### config.mk
export PLATFORM = asap7
export DESIGN_NAME = multi_ch_uart_tx
export DESIGN_NICKNAME = d
export VERILOG_FILES = /design/src/rtl/multi_ch_uart_tx.sv
export SDC_FILE = /design/constraint.sdc
export NUM_CORES = 1
export LEC_CHECK = 0
export ABC_AREA = 0
export BUFFER_PORTS_ARGS = -buffer_cell BUFx2_ASAP7_75t_R
export CELL_PAD_IN_SITES_DETAIL_PLACEMENT = 1
export CELL_PAD_IN_SITES_GLOBAL_PLACEMENT = 1
export CORE_MARGIN = 1
export CORE_UTILIZATION = 40
export CORNER = TC
export CTS_BUF_LIST = BUFx16f_ASAP7_75t_R
export DETAILED_ROUTE_END_ITERATION = 7
export PLACE_DENSITY_LB_ADDON = 0.05
export SYNTH_ARGS = -nofsm -noshare
export SYNTH_HDL_FRONTEND = slang
export SYNTH_SLANG_ARGS = --single-unit
### constraint.sdc
# times in ps, capacitances in fF
create_clock -name clk -period 483 [get_ports clk]
set_input_delay 144.9 -clock clk [delete_from_list [all_inputs] [get_ports clk]]
set_output_delay 144.9 -clock clk [all_outputs]
set_load 1 [all_outputs]
### src/rtl/multi_ch_uart_tx.sv
// multi_ch_uart_tx: N-channel FIFO-to-serial transmitter.
// Each channel buffers words in its own FIFO. A round-robin arbiter picks the
// next non-empty channel, and one shared serializer sends a tagged frame per
// word on tx: start 0, channel ID (LSB first), data (LSB first), optional
// parity, stop 1. Every bit is held for CLK_DIV clock cycles.
module multi_ch_uart_tx #(
  parameter int DATA_W  = 8,
  parameter int N_CH    = 3,
  parameter int DEPTH   = 16,
  parameter int CLK_DIV = 16,
  parameter int PARITY  = 0   // 0 = none, 1 = even, 2 = odd
) (
  input  logic                   clk,
  input  logic                   rst,
  input  logic                   start,
  input  logic [N_CH-1:0]        wr_en,
  input  logic [N_CH*DATA_W-1:0] data_in,
  output logic [N_CH-1:0]        full,
  output logic [N_CH-1:0]        ovf,
  output logic                   busy,
  output logic                   tx
);

  localparam int CH_W  = (N_CH > 1) ? $clog2(N_CH) : 1;
  localparam int PAR_W = (PARITY != 0) ? 1 : 0;
  localparam int F     = 1 + CH_W + DATA_W + PAR_W + 1;
  localparam int AW    = $clog2(DEPTH);
  localparam int CW    = AW + 1;
  localparam int BW    = $clog2(F);
  localparam int DW    = (CLK_DIV > 1) ? $clog2(CLK_DIV) : 1;

  localparam logic [CW-1:0]   CNT_FULL = CW'(DEPTH);
  localparam logic [BW-1:0]   LAST_BIT = BW'(F - 1);
  localparam logic [DW-1:0]   LAST_DIV = DW'(CLK_DIV - 1);
  localparam logic [CH_W-1:0] LAST_CH  = CH_W'(N_CH - 1);

  typedef enum logic {IDLE, SEND} state_t;

  // Channel FIFO storage and bookkeeping
  logic [DATA_W-1:0] mem    [N_CH][DEPTH];
  logic [AW-1:0]     wr_ptr [N_CH];
  logic [AW-1:0]     rd_ptr [N_CH];
  logic [CW-1:0]     count  [N_CH];
  logic [CW-1:0]     cnt_nxt[N_CH];

  logic [N_CH-1:0]   not_empty;
  logic [N_CH-1:0]   push;
  logic [N_CH-1:0]   pop;

  // Arbiter / serializer state
  state_t            state;
  logic [CH_W-1:0]   last;
  logic [CH_W-1:0]   grant;
  logic              any_ready;
  logic              do_pop;
  logic [DATA_W-1:0] pop_data;
  logic              par;
  logic [F-1:0]      frame;
  logic [F-2:0]      shreg;
  logic [BW-1:0]     bit_cnt;
  logic [DW-1:0]     div_cnt;

  // Per-channel push/pop qualification and next occupancy
  // NOTE: every signal written in always_comb gets a default first, so no path can leave it unassigned and infer a latch.
  always_comb begin
    for (int i = 0; i < N_CH; i++) begin
      not_empty[i] = (count[i] != '0);
      // A write against a full FIFO is dropped even if the same edge pops it.
      push[i]      = wr_en[i] & ~full[i];
      pop[i]       = do_pop & (grant == CH_W'(i));
      cnt_nxt[i]   = count[i];
      case ({push[i], pop[i]})
        2'b10:   cnt_nxt[i] = count[i] + CW'(1);
        2'b01:   cnt_nxt[i] = count[i] - CW'(1);
        default: cnt_nxt[i] = count[i];
      endcase
    end
  end

  // Round-robin grant: first non-empty channel after last, wrapping at N_CH
  always_comb begin
    int  idx;
    logic found;
    idx       = 0;
    found     = 1'b0;
    grant     = '0;
    any_ready = |not_empty;
    for (int k = 1; k <= N_CH; k++) begin
      idx = int'(last) + k;
      if (idx >= N_CH) idx = idx - N_CH;
      for (int i = 0; i < N_CH; i++) begin
        if (!found && (i == idx) && not_empty[i]) begin
          grant = CH_W'(i);
          found = 1'b1;
        end
      end
    end
  end

  assign do_pop = (state == IDLE) && start && any_ready;

  // Head word of the granted channel
  always_comb begin
    pop_data = '0;
    for (int i = 0; i < N_CH; i++) begin
      if (grant == CH_W'(i)) pop_data = mem[i][rd_ptr[i]];
    end
  end

  // Frame assembly: start, ID, data, optional parity, stop (bit 0 sent first)
  always_comb begin
    par   = ^{grant, pop_data};
    frame = '1;
    frame[0] = 1'b0;
    frame[1 +: CH_W] = grant;
    frame[1 + CH_W +: DATA_W] = pop_data;
    if (PARITY != 0) frame[F-2] = (PARITY == 2) ? ~par : par;
  end

  // FIFO data array write port
  // NOTE: the storage array is deliberately not reset; the reset pointers and counts alone decide which entries are valid.
  always_ff @(posedge clk) begin
    for (int i = 0; i < N_CH; i++) begin
      if (push[i]) mem[i][wr_ptr[i]] <= data_in[i*DATA_W +: DATA_W];
    end
  end

  // FIFO pointers, occupancy, full and sticky overflow flags
  // NOTE: sequential state uses non-blocking assignments so every register samples pre-edge values regardless of statement order.
  always_ff @(posedge clk or posedge rst) begin
    if (rst) begin
      for (int i = 0; i < N_CH; i++) begin
        wr_ptr[i] <= '0;
        rd_ptr[i] <= '0;
        count[i]  <= '0;
      end
      full <= '0;
      ovf  <= '0;
    end else begin
      for (int i = 0; i < N_CH; i++) begin
        if (push[i]) wr_ptr[i] <= wr_ptr[i] + AW'(1);
        if (pop[i])  rd_ptr[i] <= rd_ptr[i] + AW'(1);
        count[i] <= cnt_nxt[i];
        full[i]  <= (cnt_nxt[i] == CNT_FULL);
        if (wr_en[i] && full[i]) ovf[i] <= 1'b1;
      end
    end
  end

  // Serializer FSM with registered tx/busy and the arbiter's last pointer
  always_ff @(posedge clk or posedge rst) begin
    if (rst) begin
      state   <= IDLE;
      tx      <= 1'b1;
      busy    <= 1'b0;
      last    <= LAST_CH;
      shreg   <= '1;
      bit_cnt <= '0;
      div_cnt <= '0;
    end else begin
      case (state)
        IDLE: begin
          tx   <= 1'b1;
          busy <= 1'b0;
          if (do_pop) begin
            state   <= SEND;
            busy    <= 1'b1;
            last    <= grant;
            tx      <= frame[0];
            shreg   <= frame[F-1:1];
            bit_cnt <= '0;
            div_cnt <= '0;
          end
        end
        SEND: begin
          if (div_cnt == LAST_DIV) begin
            div_cnt <= '0;
            if (bit_cnt == LAST_BIT) begin
              // Last cycle of the stop bit: return the line to idle.
              state <= IDLE;
              busy  <= 1'b0;
              tx    <= 1'b1;
            end else begin
              bit_cnt <= bit_cnt + BW'(1);
              tx      <= shreg[0];
              shreg   <= {1'b1, shreg[F-2:1]};
            end
          end else begin
            div_cnt <= div_cnt + DW'(1);
          end
        end
        default: state <= IDLE;
      endcase
    end
  end

endmodule
==> results.py, run 1 <==
metrics = {
    "critical_path": {
        "crit_arrival_ps": 537,
        "crit-reg2reg-capture": "full[2]",
        "required_ps": 560,
        "r2r_setup_slack_ps": 23,
        "crit_fanout": 6,
        "reg2reg_depth": 13,
        "startpoint_type": "register",
        "endpoint_kind": "register",
        "critPathKind": "register to register",
        "r2r-start": "count[10]",
    },
    "cts": {
        "cts_tree": "built",
        "cts_sinks": 452,
        "path_clk_slew_ps": 16,
        "numCtsBuffers": 27,
        "post-cts-setup-buffers": 0,
        "ctsHoldBuffers": 0,
        "h-tree-depth": 1,
        "clk_path_buf_depth": 3,
        "root_buffer": "BUFx16f",
        "cts_resized": 0,
        "clkLatencyLatePin_ps": 84,
    },
    "sta": {
        "min_period_ps": 460,
        "setup_ws_ps": 22.9,
        "finalCritPeriodShare": 0.953,
        "maxSlewViolCount": 0,
        "tightest_slew_ps": 289,
        "hold_viol_final": 0,
        "timing.fmax_mhz": 2170,
        "slew_headroom": 0.0962,
        "fin_tns_setup_ps": 0,
        "worst_clock_skew_ps": 10.7,
        "grt_setup_unrepaired": "no",
        "fin_hold_ws_ps": 63.2,
        "finalSetupViolations": 0,
    },
    "detailed_routing": {
        "drt_iter0_drc": 454,
        "drtAntennaViolNets": 0,
        "vias": 20900,
        "drt_first_pass_iters": 4,
        "dr_wl_m4_um": 363,
        "vias_per_cell": 7.84,
        "drt-m2-wl_mm": 3.36,
        "wl_mm": 7.30,
        "m3_wirelength_mm": 3.47,
        "drc": 0,
        "wire_per_inst_um": 2.73,
    },
    "hold_path": {
        "min_to": "count[4]",
        "worstHoldPathCells": 1,
        "hold_path.class": "register to register",
        "hold_start": "count[4]",
    },
    "grt": {
        "grtUsageTotal": 0.0959,
        "m4_usage": 0.0120,
        "busiest_layer": "M2",
        "grt_max_degree": 104,
        "grt_pass1_wl_mm": 11.0,
        "grt_pass1_vias": 19200,
        "use_m2": 0.250,
        "grtUsagem3": 0.193,
        "grt-ovfl-total": 0,
    },
    "logic_synthesis": {
        "ys_ff_latch": 452,
        "yosysWarnings": 2,
        "yosysSeqAreaShare": 0.440,
        "synth.distinct_cells": 43,
        "synth_area_um2": 313,
        "syn_avg_cell_area_um2": 0.130,
        "synthCells": 2410,
    },
    "die": {
        "core_area_um2": 776,
        "rows": 103,
        "die_x_um": 30.0,
        "io_pins": 38,
        "die_area_um2": 898,
        "start_util": 0.403,
        "die_h_um": 30.0,
    },
    "placed_design": {
        "dp_hpwl_mm": 4.84,
        "port_buffers": 37,
        "pre_cts_slack_ps": 10.3,
        "gp_congestion": 0.563,
    },
    "power_and_ir_drop": {
        "ir_drop_v": 0.00466,
        "power_density_mw_per_mm2": 15500,
        "leakage_nw": 261,
    },
    "cells_and_area": {
        "nets": 2429,
        "area_growth_pct": 4.11,
        "insertedDiodeCount": 0,
        "layout-drive-gt1-share": 0.232,
    },
    "job": {
        "drv_cap": 0,
    },
    "outcome": {
        "outcome": "finished, final reports clean",
    },
}
[worst max-delay path: stages, from the launching register on]
cell	delay, ps
DFFASRHQNx1	74
AND5x2	57
OR3x2	29
AND4x2	42
NAND2x2	11
OR2x4	36
FAx1	28
INVx1	22
FAx1	32
INVx1	15
AND4x1	19
AO21x2	27
XOR2x1	26
OA211x2	38
[synth_stat cells]
cell type / number / area (um2)
FAx1: 5 / 1.02
AND2x4: 1 / 0.146
XOR2x1: 2 / 0.350
AND3x1: 70 / 6.12
OR3x2: 1 / 0.102
BUFx2: 173 / 12.6
AOI21x1: 1 / 0.117
AO32x1: 6 / 0.700
OA21x2: 174 / 17.8
XOR2x2: 3 / 0.481
BUFx3: 5 / 0.437
XNOR2x2: 30 / 4.81
AO211x2: 1 / 0.233
NAND2x1: 339 / 29.7
INVx1: 213 / 9.32
BUFx6f: 3 / 0.437
TIEHIx1: 1 / 0.0437
NOR2x1: 168 / 14.7
AO21x2: 1 / 0.102
OR4x2: 1 / 0.117
INVx2: 4 / 0.233
AND5x2: 2 / 0.583
OR3x1: 33 / 2.89
OA211x2: 152 / 17.7
OA22x2: 1 / 0.146
AND4x2: 1 / 0.117
OR5x1: 11 / 1.28
AO21x1: 339 / 29.7
AOI211x1: 2 / 0.350
AO33x2: 5 / 0.729
AND2x2: 37 / 3.24
NAND3x1: 1 / 0.160
XNOR2x1: 3 / 0.525
AND5x1: 6 / 0.700
AND4x1: 67 / 6.84
AO222x2: 9 / 1.57
DFFASRHQNx1: 68 / 25.8
OR2x4: 2 / 0.233
DFFHQNx1: 384 / 112
NAND2x2: 1 / 0.146
OR2x2: 22 / 1.92
OR4x1: 29 / 2.96
OAI21x1: 33 / 3.85
[how the worst max path moves through the flow]
stage                   start      end  slack, ps  depth (start not counted)
floorplan           count[12]  full[2]         28                         13
global placement        start  full[2]         15                         13
detailed placement      start  full[2]         10                         13
CTS                 count[10]  full[2]         23                         13
global route        count[10]  full[2]          9                         13
finish              count[10]  full[2]         23                         13
[placed cells by master, fill, tap and decap left out, drive strengths merged, types with 68 or more instances in the layout]
| master | instances |
|---|---|
| AO21 | 340 |
| BUF | 96 |
| AND3 | 70 |
| INV | 239 |
| NAND2 | 340 |
| NOR2 | 168 |
| AND4 | 68 |
| TIEHI | 68 |
| DFFASRHQN | 68 |
| OA21 | 174 |
| DFFHQN | 384 |
| OA211 | 152 |
[area by class of cell]
cell class	instances	area (um2)
Tie cell	68	2.97
Multi-Input combinational cell	1559	152
Clock inverter	22	1.30
Fill cell	4678	451
Tap cell	258	7.52
Clock buffer	27	8.66
Timing Repair Buffer	69	5.90
Inverter	217	9.56
Sequential cell	452	138
[per-layer routing]
| layer | share of wire | up-vias |
|---|---|---|
| M7 | 0 | - |
| M6 | 0 | 0 |
| M4 | 0.050 | 71 |
| M1 | - | 8025 |
| M2 | 0.46 | 12100 |
| M3 | 0.48 | 709 |
| M5 | 0.014 | 0 |
[state kept, by name (all words and copies together) (netlist names)]
register  count
mem         384
state         1
div_cnt       4
tx            1
last          2
count        15
busy          1
shreg        10
wr_ptr       12
full          3
rd_ptr       12
ovf           3
bit_cnt       4
[per-stage QoR]
step,utilization,area [um2],total power [mW],cells
2_1_floorplan,-,316,4.10,2477
3_3_place_gp,0.407,316,4.27,2623
3_5_place_dp,0.407,316,4.30,2623
4_1_cts,0.420,326,5.09,2672
5_1_grt,0.420,326,5.24,2672
6_report,0.420,326,5.06,2672
[cell families after synthesis]
| logic type | count (synthesis) | share of synthesized area |
|---|---|---|
| adder cells (fa/ha/maj) | 5 | 0.00326 |
| flip-flops | 452 | 0.440 |
| AO/OA/AOI/OAI | 724 | 0.233 |
| XOR/XNOR | 38 | 0.0197 |
| AND/OR/NAND/NOR | 792 | 0.230 |
| buffers and inverters | 398 | 0.0736 |
| other | 1 | 0.000140 |
[power breakdown]
part / internal, mW / switching [mW] / total (mW)
combinational: 0.966 / 0.825 / 1.79
sequential: 2.08 / 0.391 / 2.47
clock: 0.396 / 0.402 / 0.798
(Power assumes the default switching activity.)
==> inputs of run 2 (changes only) <==
==> constraint.sdc (replaced) <==
# times in ps, capacitances in fF
create_clock -name clk -period 390 [get_ports clk]
set_input_delay 117 -clock clk [delete_from_list [all_inputs] [get_ports clk]]
set_output_delay 117 -clock clk [all_outputs]
set_load 5 [all_outputs]
==> results.py, run 2 (synthesis gave the netlist of run 1 again) <==
metrics = {
    "cells_and_area": {
        "largest_reg_flops": 384,
        "area_growth_pct": 7.18,
        "multiInputGateArea_um2": 153,
        "layout_common_cells": "DFFHQNx1 (384), AO21x1 (339), NAND2x1 (338), INVx1 (218), OA21x2 (174)",
        "nets": 2521,
        "insertedDiodeCount": 0,
        "fillers": 4724,
        "final_util": 0.432,
        "final_common_cell": "DFFHQNx1",
        "stdcell_count": 2765,
        "register_area_um2": 138,
        "layout-drive-gt1-share": 0.262,
    },
    "detailed_routing": {
        "dr_wl_m4_um": 307,
        "drt_iter0_drc": 446,
        "drc": 0,
        "wl_mm": 7.52,
        "vias_per_cell": 7.68,
        "vias": 21200,
        "wire_per_inst_um": 2.72,
        "m3_wirelength_mm": 3.70,
        "drt-m2-wl_mm": 3.39,
        "drtAntennaViolNets": 0,
        "drt_first_pass_iters": 4,
    },
    "placed_design": {
        "gp_congestion": 0.564,
        "dp.cells": 2707,
        "dp_hpwl_mm": 5.14,
        "port_buffers": 37,
    },
    "die": {
        "rows": 103,
        "die_h_um": 30.0,
        "die_area_um2": 898,
        "start_util": 0.403,
        "die_x_um": 30.0,
        "io_pins": 38,
        "core_area_um2": 776,
    },
    "sta": {
        "setup_ws_ps": -36.9,
        "finalSetupViolations": 5,
        "maxSlewViolCount": 0,
        "grt_setup_unrepaired": "yes",
        "fin_hold_ws_ps": 52.0,
        "tightest_slew_ps": 173,
        "finalCritPeriodShare": 1.09,
        "worst_clock_skew_ps": 11.1,
        "timing.fmax_mhz": 2340,
        "hold_viol_final": 0,
        "min_period_ps": 427,
        "slew_headroom": 0.458,
    },
    "critical_path": {
        "path_buf_inv": 2,
        "crit_fanout": 4,
        "critPathKind": "register to register",
        "cp_top_family": "simple AND/OR/NAND/NOR gates",
        "required_ps": 463,
        "crit_path_top_delay_cell": "DFFASRHQNx1",
        "crit_chain": "AND5x2, OR2x6, AND4x2, NAND2x2, OR2x6, FAx1, INVx1, FAx1, INVx1, AND4x1, AO21x2, XOR2x1, OA211x2",
        "endpoint_kind": "register",
        "startpoint_type": "register",
        "crit_arrival_ps": 500,
        "cpPeakStageDelay_ps": 62,
    },
    "power_and_ir_drop": {
        "p_sw_mw": 2.06,
        "seqPwrFrac": 0.475,
        "total_power_mw": 6.43,
        "ir_drop_v": 0.00636,
        "pwr-share-comb": 0.366,
        "swShare": 0.321,
        "power_density_mw_per_mm2": 19200,
        "intPower_mw": 4.36,
        "power_frac_clock": 0.159,
        "leakage_nw": 279,
    },
    "grt": {
        "grt_pass1_vias": 19700,
        "grt-ovfl-total": 0,
        "grtUsageTotal": 0.0989,
        "grt_pass1_wl_mm": 11.3,
        "grt_max_degree": 67,
    },
    "cts": {
        "path_clk_slew_ps": 17,
        "cts_sinks": 452,
        "cts_tree": "built",
        "clk_path_buf_depth": 3,
        "h-tree-depth": 1,
        "numCtsBuffers": 27,
        "clkLatencyLatePin_ps": 84,
        "root_buffer": "BUFx16f",
        "ctsHoldBuffers": 0,
    },
    "job": {
        "drv_cap": 0,
    },
    "outcome": {
        "outcome": "finished with violations",
        "failed_checks": "setup timing",
    },
    "hold_path": {
        "hold_path.class": "input pin to asynchronous set/reset pin",
    },
}
==> run 2: changes by cell type in the layout (fill, tap and decap cells not counted), moves of 2 or more <==
| cell | change |
|---|---|
| INVx4 | +3 |
| BUFx6f | +14 |
| OR2x6 | +2 |
| BUFx10 | -2 |
| INVx5 | +2 |
| AND2x2 | -2 |
| INVx2 | -4 |
| OR2x4 | -2 |
| AND2x4 | +2 |
| BUFx3 | +80 |
==> run 2: cell type report <==
class	count	area share
Tie cell	68	0.00887
Sequential cell	452	0.411
Clock buffer	28	0.0268
Inverter	217	0.0285
Tap cell	258	0.0224
Timing Repair Buffer	161	0.0433
Multi-Input combinational cell	1559	0.455
Clock inverter	22	0.00443
==> run 2: worst paths after layout <==
| kind | slack (ps) | startpoint | endpoint | cells past startpoint |
|---|---|---|---|---|
| setup / recovery | -37 | count[9] | full[2] | 13 |
| hold / removal | 52 | rst | count[13] | 2 |
| setup reg to reg | -37 | count[9] | full[2] | 13 |
| hold reg to reg | 64 | mem[0][328] | mem[0][328] | 2 |
| max in group asynchronous | 227 | rst | shreg[8] | 3 |
| min in group clk | 59 | wr_en[0] | ovf[0] | 2 |
==> run 2: power groups by stage <==
stage / clock (mW) / combinational (mW) / sequential [mW]
global route: 1.08 / 2.48 / 3.09
floorplan: 0 / 2.06 / 3.03
global placement: 0 / 2.29 / 3.09
CTS: 1.04 / 2.35 / 3.06
detailed placement: 0 / 2.32 / 3.10
finish: 1.02 / 2.35 / 3.05
==> run 2: repair_timing <==
item                       4_1_cts  5_1_grt
pin swaps                       12       11
setup endpoints to repair        7        8
resized for setup                6        1
setup buffers                    7        2
hold endpoints to repair         0        0
==> run 2: per-layer routing <==
layer / vias to the layer above / track usage / part of all wire
M1: 8206 / - / -
M2: 12300 / 0.250 / 0.45
M3: 666 / 0.206 / 0.49
M4: 76 / 0.0104 / 0.041
M5: 2 / 0.0116 / 0.016
M6: 0 / 0 / 0
M7: - / 0 / 0
==> run 2: through the flow <==
stage	setup slack, ps	setup TNS, ps	instance area [um2]
after global placement	-41.3	-172	324
after floorplan	-56.3	-246	316
final	-36.9	-109	335
after global routing	-50.6	-186	335
after CTS	-38.2	-113	335
after detailed placement	-51.0	-228	324
==> inputs of run 3 (changes only) <==
- TNS_END_PERCENT: not set -> 50
==> results.py, run 3 (synthesis gave the netlist of run 1 again) <==
metrics = {
    "die": {
        "io_pins": 38,
        "die_area_um2": 898,
        "rows": 103,
        "die_h_um": 30.0,
        "start_util": 0.403,
        "die_x_um": 30.0,
        "core_area_um2": 776,
    },
    "detailed_routing": {
        "wl_mm": 7.51,
        "drt_iter0_drc": 463,
        "drt-m2-wl_mm": 3.38,
        "wire_per_inst_um": 2.72,
        "m3_wirelength_mm": 3.69,
        "dr_wl_m4_um": 322,
        "drt_first_pass_iters": 4,
        "vias_per_cell": 7.69,
        "drtAntennaViolNets": 0,
        "vias": 21200,
        "drc": 0,
        "highest_layer": "M5",
    },
    "cts": {
        "numCtsBuffers": 27,
        "h-tree-depth": 1,
        "cts_sinks": 452,
        "clkLatencyLatePin_ps": 86,
        "clk_path_buf_depth": 3,
        "root_buffer": "BUFx16f",
        "ctsHoldBuffers": 0,
        "path_clk_slew_ps": 17,
        "cts_tree": "built",
    },
    "critical_path": {
        "required_ps": 463,
        "crit_fanout": 4,
        "critPathKind": "register to register",
        "startpoint_type": "register",
        "endpoint_kind": "register",
        "crit_arrival_ps": 500,
    },
    "grt": {
        "grt_pass1_vias": 19700,
        "grt_pass1_wl_mm": 11.3,
        "grtUsageTotal": 0.0988,
        "grt-ovfl-total": 0,
        "grt_max_degree": 67,
    },
    "outcome": {
        "outcome": "finished with violations",
        "failed_checks": "setup timing",
    },
    "sta": {
        "finalCritPeriodShare": 1.09,
        "hold_viol_final": 0,
        "tightest_slew_ps": 180,
        "grt_setup_unrepaired": "yes",
        "fin_tns_setup_ps": -113,
        "slew_headroom": 0.436,
        "timing.fmax_mhz": 2350,
        "finalSetupViolations": 7,
        "maxSlewViolCount": 0,
        "worst_clock_skew_ps": 13.1,
        "min_period_ps": 426,
        "setup_ws_ps": -36.4,
    },
    "placed_design": {
        "pre_cts_slack_ps": -51.0,
        "port_buffers": 37,
        "dp_hpwl_mm": 5.14,
        "dp.cells": 2707,
        "gp_congestion": 0.564,
    },
    "cells_and_area": {
        "stdcell_count": 2764,
        "insertedDiodeCount": 0,
        "layout-drive-gt1-share": 0.261,
        "final_common_cell": "DFFHQNx1",
        "nets": 2520,
        "layout_common_cells": "DFFHQNx1 (384), AO21x1 (339), NAND2x1 (338), INVx1 (218), OA21x2 (174)",
        "largest_reg_flops": 384,
        "area_growth_pct": 7.11,
    },
    "job": {
        "drv_cap": 0,
    },
    "power_and_ir_drop": {
        "leakage_nw": 278,
        "power_density_mw_per_mm2": 19200,
        "total_power_mw": 6.43,
        "ir_drop_v": 0.00637,
    },
    "hold_path": {
        "hold_path.class": "input pin to asynchronous set/reset pin",
    },
}
run 3: area by class of cell:
cell class                      instances  area [um2]
Tap cell                              258        7.52
Timing Repair Buffer                  160        14.4
Clock buffer                           28        8.98
Tie cell                               68        2.97
Sequential cell                       452         138
Inverter                              217        9.56
Clock inverter                         22        1.49
Multi-Input combinational cell       1559         152
Fill cell                            4722         441
run 3: routing by layer:
metal,vias up,GRT usage
M6,0,0
M7,-,0
M5,0,0.0116
M1,8204,-
M2,12300,0.251
M3,672,0.206
M4,76,0.0104
run 3: path summary, 6_finish.rpt:
kind | to | slack [ps] | depth (start not counted) | startpoint
worst max-delay path | full[2] | -36 | 13 | count[9]
worst min-delay path | count[13] | 52 | 2 | rst
worst max register to register | full[2] | -36 | 13 | count[9]
worst min register to register | mem[0][331] | 64 | 2 | mem[0][331]
max in group asynchronous | shreg[8] | 227 | 3 | rst
min in group clk | ovf[0] | 59 | 2 | wr_en[0]
run 3: timing repair:
| action | CTS | global route |
|---|---|---|
| setup endpoints to repair | 7 | 8 |
| setup buffers | 6 | 1 |
| gates resized for setup | 3 | 1 |
| pin swaps | 11 | 4 |
run 3: power by group:
part	internal, mW	total (mW)	switching, mW
Combinational	1.28	2.35	1.08
Sequential	2.58	3.05	0.472
Clock	0.512	1.03	0.513
run 3: through the flow:
step                hold slack [ps]  instance area (um2)  utilization
floorplan                      57.5                  316            -
finish                         52.3                  335        0.432
global placement               64.2                  324        0.417
global route                   49.8                  335        0.432
CTS                            44.5                  335        0.431
detailed placement             64.3                  324        0.417
run 3: worst max-delay path, cell delays in order, from the launching register on:
cell and delay (ps):
DFFASRHQNx1 62, AND5x2 49, OR2x6 25, AND4x2 39, NAND2x2 12, OR2x6 28, FAx1 27, INVx1 23
FAx1 30, INVx1 14, AND4x1 17, AO21x2 27, XOR2x1 25, OA211x2 36
